===== src/rtl/data_pipe_upsizer_if.sv =====
// Valid/ready beat stream between pipe stages.
// master drives valid/data, slaver drives ready.
interface data_inf #(
  parameter int DSIZE = 8
) ();
  logic             valid;
  logic             ready;
  logic [DSIZE-1:0] data;

  modport master (
    output valid,
    output data,
    input  ready
  );

  modport slaver (
    input  valid,
    input  data,
    output ready
  );
endinterface


===== src/rtl/data_pipe_upsizer.sv =====
// Packs RATIO narrow beats into one wide word, with flush of partial words.
// Ports: clock, rst_n, clk_en, flush, s_in (beats), m_out (words), m_lanes, busy.
module data_pipe_upsizer #(
  parameter int DSIZE = 8,
  parameter int RATIO = 4
) (
  input  logic       clock,
  input  logic       rst_n,
  input  logic       clk_en,
  input  logic       flush,
  data_inf.slaver    s_in,
  data_inf.master    m_out,
  output logic [3:0] m_lanes,
  output logic       busy
);

  localparam int CW = (RATIO > 2) ? $clog2(RATIO) : 1;
  localparam int AW = DSIZE * (RATIO - 1);
  localparam int OW = DSIZE * RATIO;

  logic [CW-1:0] cnt, cnt_n, cnt_pk;
  logic [AW-1:0] acc, acc_n, acc_pk;
  logic [OW-1:0] data_q, data_n;
  logic [3:0]    lanes_q, lanes_n;
  logic          valid_q, valid_n;
  logic          fp, fp_n;

  logic last, slot_open, slot_free;
  logic in_acc, out_acc, flush_now;
  logic full, part, emit, defer;

  assign last      = cnt == CW'(RATIO - 1);
  // Handshake-level view of the slot; clk_en is folded in by in_acc.
  assign slot_open = !valid_q | m_out.ready;
  assign s_in.ready = !fp & !(last & !slot_open);

  assign in_acc    = s_in.valid & s_in.ready & clk_en;
  assign out_acc   = valid_q & m_out.ready & clk_en;
  assign slot_free = !valid_q | out_acc;
  assign flush_now = clk_en & (flush | fp);

  assign m_out.valid = valid_q;
  assign m_out.data  = data_q;
  assign m_lanes     = lanes_q;
  assign busy        = (cnt != '0) | valid_q | fp;

  // Accumulator/count after packing a non-completing beat.
  always_comb begin
    acc_pk = acc;
    cnt_pk = cnt;
    if (in_acc && !last) begin
      for (int i = 0; i < RATIO - 1; i++) begin
        if (cnt == CW'(i)) begin
          acc_pk[i*DSIZE +: DSIZE] = s_in.data;
        end
      end
      cnt_pk = cnt + 1'b1;
    end
  end

  assign full  = in_acc & last;
  assign part  = flush_now & !full & (cnt_pk != '0);
  assign emit  = part & slot_free;
  assign defer = part & !slot_free;

  always_comb begin
    cnt_n   = cnt_pk;
    acc_n   = acc_pk;
    data_n  = data_q;
    lanes_n = lanes_q;
    valid_n = valid_q & !out_acc;
    fp_n    = fp;
    unique case (1'b1)
      full: begin
        data_n  = {s_in.data, acc};
        lanes_n = 4'(RATIO);
        valid_n = 1'b1;
        cnt_n   = '0;
        acc_n   = '0;
        fp_n    = 1'b0;
      end
      emit: begin
        data_n  = OW'(acc_pk);
        lanes_n = 4'(cnt_pk);
        valid_n = 1'b1;
        cnt_n   = '0;
        acc_n   = '0;
        fp_n    = 1'b0;
      end
      defer: begin
        fp_n = 1'b1;
      end
      default: begin
      end
    endcase
  end

  always_ff @(posedge clock or negedge rst_n) begin
    if (!rst_n) begin
      cnt     <= '0;
      acc     <= '0;
      data_q  <= '0;
      lanes_q <= '0;
      valid_q <= 1'b0;
      fp      <= 1'b0;
    end else begin
      cnt     <= cnt_n;
      acc     <= acc_n;
      data_q  <= data_n;
      lanes_q <= lanes_n;
      valid_q <= valid_n;
      fp      <= fp_n;
    end
  end

endmodule


===== src/flat_wrapper.sv =====
// flat-port wrapper written by rule: the top's interface ports become plain ports
module data_pipe_upsizer_flat 
#(
  parameter int DSIZE = 8,
  parameter int RATIO = 4
)
  (clock, rst_n, clk_en, flush, m_lanes, busy, s_in_valid, s_in_data, s_in_ready, m_out_valid, m_out_data, m_out_ready);
  data_inf #(.DSIZE(DSIZE)) s_in_i ();
  data_inf #(.DSIZE(DSIZE)) m_out_i ();
  input  logic clock;
  input  logic rst_n;
  input  logic clk_en;
  input  logic flush;
  output logic [3:0] m_lanes;
  output logic busy;
  input wire logic [$bits(s_in_i.valid)-1:0] s_in_valid;
  input wire logic [$bits(s_in_i.data)-1:0] s_in_data;
  output wire logic [$bits(s_in_i.ready)-1:0] s_in_ready;
  output wire logic [$bits(m_out_i.valid)-1:0] m_out_valid;
  output wire logic [$bits(m_out_i.data)-1:0] m_out_data;
  input wire logic [$bits(m_out_i.ready)-1:0] m_out_ready;
  assign s_in_i.valid = s_in_valid;
  assign s_in_i.data = s_in_data;
  assign s_in_ready = s_in_i.ready;
  assign m_out_valid = m_out_i.valid;
  assign m_out_data = m_out_i.data;
  assign m_out_i.ready = m_out_ready;
  data_pipe_upsizer #(.DSIZE(DSIZE), .RATIO(RATIO)) u_core (.clock(clock), .rst_n(rst_n), .clk_en(clk_en), .flush(flush), .s_in(s_in_i), .m_out(m_out_i), .m_lanes(m_lanes), .busy(busy));
endmodule

===== config.mk =====
export PLATFORM = asap7
export DESIGN_NAME = data_pipe_upsizer_flat
export DESIGN_NICKNAME = d
export VERILOG_FILES = /design/src/rtl/data_pipe_upsizer_if.sv /design/src/rtl/data_pipe_upsizer.sv /design/src/flat_wrapper.sv
export SDC_FILE = /design/constraint.sdc
export NUM_CORES = 1
export LEC_CHECK = 0
export BUFFER_PORTS_ARGS = -buffer_cell BUFx2_ASAP7_75t_R
export CAP_MARGIN = 20
export CORE_MARGIN = 2
export CORE_UTILIZATION = 35
export CORNER = BC
export DETAILED_ROUTE_END_ITERATION = 8
export SKIP_CTS_REPAIR_TIMING = 1
export SLEW_MARGIN = 20
export SYNTH_ARGS = -nofsm -noshare
export SYNTH_HDL_FRONTEND = slang
export SYNTH_SLANG_ARGS = --single-unit

===== constraint.sdc =====
# times in ps, capacitances in fF
create_clock -name clock -period 355 [get_ports clock]
set_input_delay 17.75 -clock clock [delete_from_list [all_inputs] [get_ports clock]]
set_output_delay 17.75 -clock clock [all_outputs]
set_load 2 [all_outputs]

== After elaboration in Yosys (flattened, before gate mapping) ==
Cells that the tools add are included.

* Bitwise logic cells: 18
* Multiplexer cells: 11
* $add $sub $neg: 1
* Reduce and logical (&&, ||, !) cells: 15
* Equality and inequality tests: 3

{| class="wikitable"
|+ Operators with widths
! kind !! number
|-
| 2-to-1 mux 24 bit || 2
|-
| 2-to-1 mux 8 bit || 3
|-
| one-hot mux 8 bit (2 select lines) || 1
|-
| bitwise AND 1 bit || 13
|-
| logical NOT 1 bit || 8
|-
| one-hot mux 4 bit (2 select lines) || 1
|-
| nonzero test 2 bit || 4
|-
| bitwise OR 1 bit || 5
|-
| equality test 2 bit, second input constant || 2
|-
| 2-to-1 mux 2 bit || 2
|-
| adder 2 x 1 -> 2 bit, second input constant || 1
|-
| equality test 2 x 1 -> 1 bit, second input constant || 1
|-
| logical NOT 2 bit || 1
|-
| one-hot mux 1 bit (2 select lines) || 1
|-
| OR reduction 2 bit || 1
|-
| logical AND 1 bit || 1
|-
| 2-to-1 mux 1 bit || 1
|}

* Register bits after elaboration: 40
* Word-level logic and storage cells: 54
* Output and inout bits: 15
* Input bits: 14

== Logic depth before layout (Yosys ltp) ==
* Depth after elaboration: 15
* Depth in mapped cells: 6
* Gate-level depth less buffers: 4

== Least setup slack after synthesis ==
Ideal clock, no wire load.

* Path type: register -> register
* From: reg u_core.valid_q, in the netlist u_core.m_out.valid
* To: reg u_core.data_q[1]
* Stages on the path, launching flop included: 6
* Path buffers: 1
* Period minus slack after synthesis: 182.5 ps
* Library setup time: 5.9 ps
* Required time: 349.1 ps
* Arrival: 176.6 ps
* Slack: 172.5 ps
* Cells stage by stage: DFFASRHQNx1 NOR2x1 OR4x2 OA21x2 BUFx6f AO222x2

* Cells in the longest elaborated chain, start to end: 14
* Elaborated cells on any way between the ends: 22
* Those cells by class: mux: 3; bitwise: 12; reduce/logical: 7

{| class="wikitable"
|+ RTL lines
! item !! RTL line !! source
|-
| start: declaration || data_pipe_upsizer.sv:25 || <nowiki>logic valid_q, valid_n;</nowiki>
|-
| start signal: assignment || data_pipe_upsizer.sv:111 || <nowiki>valid_q <= valid_n;</nowiki>
|-
| logical NOT 1 bit || data_pipe_upsizer.sv:34, data_pipe_upsizer.sv:39 ||
|-
| bitwise OR 1 bit || data_pipe_upsizer.sv:34 || <nowiki>assign slot_open = !valid_q | m_out.ready;</nowiki>
|-
| logical NOT 1 bit || data_pipe_upsizer.sv:35 || <nowiki>assign s_in.ready = !fp & !(last & !slot_open);</nowiki>
|-
| bitwise AND 1 bit || data_pipe_upsizer.sv:35 ||
|-
| logical NOT 1 bit || data_pipe_upsizer.sv:35 ||
|-
| bitwise AND 1 bit || data_pipe_upsizer.sv:35 ||
|-
| bitwise AND 1 bit (2 in series) || data_pipe_upsizer.sv:37 || <nowiki>assign in_acc = s_in.valid & s_in.ready & clk_en;</nowiki>
|-
| bitwise AND 1 bit or logical AND 1 bit (tied branches) || data_pipe_upsizer.sv:61, data_pipe_upsizer.sv:51 ||
|-
| logical NOT 1 bit or 2-to-1 mux 2 bit (tied branches) || data_pipe_upsizer.sv:62, data_pipe_upsizer.sv:51 ||
|-
| bitwise AND 1 bit or nonzero test 2 bit (tied branches) || data_pipe_upsizer.sv:62 || <nowiki>assign part = flush_now & !full & (cnt_pk != '0);</nowiki>
|-
| bitwise AND 1 bit || data_pipe_upsizer.sv:62 ||
|-
| bitwise AND 1 bit || data_pipe_upsizer.sv:63 || <nowiki>assign emit = part & slot_free;</nowiki>
|-
| one-hot mux 8 bit (2 select lines) or nonzero test 2 bit (tied branches) || - ||
|-
| end signal: assignment || data_pipe_upsizer.sv:109 || <nowiki>data_q <= data_n;</nowiki>
|-
| end: declaration || data_pipe_upsizer.sv:23 || <nowiki>logic [OW-1:0] data_q, data_n;</nowiki>
|}

Several ways; a longest one is shown, not always the timed one.
A chain may end at the register's enable or synchronous reset.

== Final worst setup path ==
* From: reg u_core.fp
* To: reg u_core.data_q[2]

* Cells in the longest elaborated chain, start to end: 10
* Elaborated cells on any way between the ends: 17
* Those cells by class: mux: 3; bitwise: 9; reduce/logical: 5

{| class="wikitable"
|+ RTL lines
! item !! RTL line !! source
|-
| start: declaration || data_pipe_upsizer.sv:26 || <nowiki>logic fp, fp_n;</nowiki>
|-
| start signal: assignment || data_pipe_upsizer.sv:112 || <nowiki>fp <= fp_n;</nowiki>
|-
| logical NOT 1 bit || data_pipe_upsizer.sv:35 ||
|-
| bitwise AND 1 bit || data_pipe_upsizer.sv:35 ||
|-
| bitwise AND 1 bit (2 in series) || data_pipe_upsizer.sv:37 ||
|-
| bitwise AND 1 bit or logical AND 1 bit (tied branches) || data_pipe_upsizer.sv:61, data_pipe_upsizer.sv:51 ||
|-
| logical NOT 1 bit or 2-to-1 mux 2 bit (tied branches) || data_pipe_upsizer.sv:62, data_pipe_upsizer.sv:51 ||
|-
| bitwise AND 1 bit or nonzero test 2 bit (tied branches) || data_pipe_upsizer.sv:62 ||
|-
| bitwise AND 1 bit || data_pipe_upsizer.sv:62 ||
|-
| bitwise AND 1 bit || data_pipe_upsizer.sv:63 ||
|-
| one-hot mux 8 bit (2 select lines) or nonzero test 2 bit (tied branches) || - ||
|}

Several ways; a longest one is shown, not always the timed one.

==> impl_results.md <==
- Status: finished, final reports clean
- Placed insts: around 210
- First-pass GRT wire length: just under 600 um
- Worst Setup Path Type: register to register
- WL final: about 380 um
- Sink Count: 23
- Fin Setup TNS: 0 ps
- RePlAce Congestion: 0.511
- Vias in the first global route: between 1000 and 1500
- Die area: 123 sq um
- Critical path cell sequence: AND5x2, INVx1, AO31x2, AO222x2
- Tcrit/Tclk final: a little under 60%
- Worst-path clk slew: ~32 ps
- Endpoints failing hold: 0
- Area growth, synth to finish: 27.5%
- Warning count from the yosys run: 1
- Worst min path class: input pin to register
- Die X: between 10 and 15 um
- Most common cell after layout, fill and taps aside: BUFx2
- Row count: 25
- Net Sw Power: between 150 and 200 uW
- Crit Path Max Fanout: 10
- Final Max Tran Viols: 0
- Clock network power share: approximately 10%
- Worst Setup Start Kind: register
- Comb power frac: 49.7%
- Fin crit period: 209 ps
- Share of cells above drive strength 1: ~47%
- Critical Path RT: a little under 400 ps
- Multi-input combinational cell area: a little under 7 sq um
- WP data arrival: roughly 240 ps
- Post-route cell area: roughly 23 sq um
- Endpoints failing setup: 0
- Port bufs: 27
- Placed Area: about 21 sq um
- Most frequent cells in the layout: 42 x BUFx2, 27 x INVx1, 23 x DFFASRHQNx1, 23 x TIEHIx1, 11 x OA211x2
- CTS root buffer: BUFx2
- Initial detailed-routing violation count: 42
- Final hold slack: between 6 and 7 ps
- Max Freq: roughly 4800 MHz
- Clk_skew: roughly 4.9 ps
- Synth Register Bits: 23
- Die Ht: approximately 11 um
- Clock tree buffer depth: 2
- DRC viols: 0
- Ports: 29
- Vias per inst: between 5 and 6
- Worst skew pair latency: roughly 38 ps
- Leak pwr: slightly below 10 nW
- Int Power: roughly 280 uW
- CTS buffer count: 3
- Initial Util: approximately 37%
- Post-synthesis sequential area ratio: between 40 and 50%
- Top_reg_cell synth: DFFASRHQNx1
- Mapped cell area: between 15 and 20 sq um
- Final ANT Viol Nets: 0
- Asr flop ratio synth: 100%
- Critical path buffers and inverters: 1
- CP Capture Type: register
- GRT Total Usage: between 3 and 4%
- TritonRoute pass-1 iters: 2
- CP max stage cell: DFFASRHQNx1
- Critical Path Max Stage Delay: ~74 ps
- Via count: between 1000 and 1500
- Worst slew pin tran: 70.8 ps
- H-tree depth: 1
- Power Dens Cells: 19700 nW/um^2
- Diode count: 0
- DP Wirelength: 292 um
- Post-Syn Area per Cell: ~0.15 sq um
- Max-Cap Viols: 0
- Slew HR: slightly below 80%
- RSZ-0062 raised after global routing: no
- Layout fillers: 274
- Unique masters post-synth: 27
- Largest net degree at the start of global routing: 24
- Final #Nets: between 150 and 200
- Core ar.: around 47 sq um
- Total Power: 444 uW
- Routed len/inst: 1.70 um
- Reg power frac: 40.0%
- Mapped Cells: ~110
- Worst vdd ir: ~3000 uV
- Final Non-Filler Cells: 223
- Register area: 8.72 sq um
- GRT Residual Overflow: 0
- Sw Ratio: 37.3%
- CTS tree: built
- Top delay family on crit path: flip-flops
-- stage by stage --
stage          setup WS [ps]  utilization (%)
2_1_floorplan            173                -
3_5_place_dp             148             45.0
6_report                 146             47.5
3_3_place_gp             156             45.0
5_1_grt                  139             47.5
4_1_cts                  146             45.7
-- synth_stat cells (all sizes together), types with 2 or more instances --
| master | number | area (sq um) |
|---|---|---|
| AND2 | 3 | 0.321 |
| AND3 | 5 | 0.437 |
| AO21 | 3 | 0.262 |
| AO222 | 8 | 1.40 |
| AOI21 | 4 | 0.467 |
| BUF | 6 | 0.714 |
| DFFASRHQN | 23 | 8.72 |
| INV | 27 | 1.18 |
| NOR2 | 3 | 0.262 |
| OA21 | 2 | 0.204 |
| OA211 | 11 | 1.28 |
| OR2 | 8 | 0.700 |
-- worst reg2reg max path: cells and delay by family, from the launching register on --
family                 cells  stage delay [ps]
DFF                        1               73
AOI/OAI and AO/OA          2               62
and+or+nand+nor            1               46
buffers and inverters      1               27
-- sequential cells by signal, summed over array words and instances (netlist names) --
register,cells
u_core.data_q,8
u_core.m_out.valid,1
u_core.acc,8
u_core.fp,1
u_core.cnt,2
u_core.m_lanes,3
-- final cells by class --
type | count | area share, %
tie cells | 24 | 4.66
flip-flops and latches | 23 | 38.7
repair buffers | 39 | 12.6
well taps | 50 | 6.48
inverters | 27 | 5.25
multi-input cells | 56 | 30.9
clock inverters | 1 | 0.389
clock buffers | 3 | 0.972
-- final timing paths --
path	from	end	slack, ps	cells past startpoint
max reg2reg	u_core.fp	u_core.data_q[2]	146	4
max	u_core.fp	u_core.data_q[2]	146	4
min in group asynchronous	rst_n	u_core.acc[0]	10	4
max in group asynchronous	rst_n	u_core.data_q[0]	297	5
min reg2reg	u_core.m_lanes[2]	u_core.m_lanes[2]	40	1
min	s_in_data[2]	u_core.data_q[2]	7	3
-- power by group through the flow --
| stage | logic, mW | registers (mW) | clock network [mW] |
|---|---|---|---|
| detailed placement | 0.220 | 0.181 | 0 |
| floorplan | 0.204 | 0.163 | 0 |
| global route | 0.233 | 0.180 | 0.0500 |
| global placement | 0.218 | 0.180 | 0 |
| CTS | 0.220 | 0.178 | 0.0467 |
| finish | 0.221 | 0.178 | 0.0456 |
-- layer usage --
layer / GRT usage, % / wire length, um / up-vias
M7: 0 / 0 / -
M6: 0 / 0 / 0
M5: 1.88 / 22 / 0
M4: 1.01 / 29 / 19
M3: 6.90 / 177 / 82
M2: 8.18 / 148 / 744
M1: - / - / 484
-- logic make-up (layout without fill, tap and decap cells) --
kind of cell / Yosys count / after routing / synth area share, %
AO/OA/AOI/OAI: 32 / 32 / 24.5
flip-flops: 23 / 23 / 49.4
AND/OR/NAND/NOR: 24 / 24 / 14.9
other: 2 / 24 / 0.495
buffers and inverters: 33 / 70 / 10.7
Note: power is estimated with default switching activity, not from simulation.
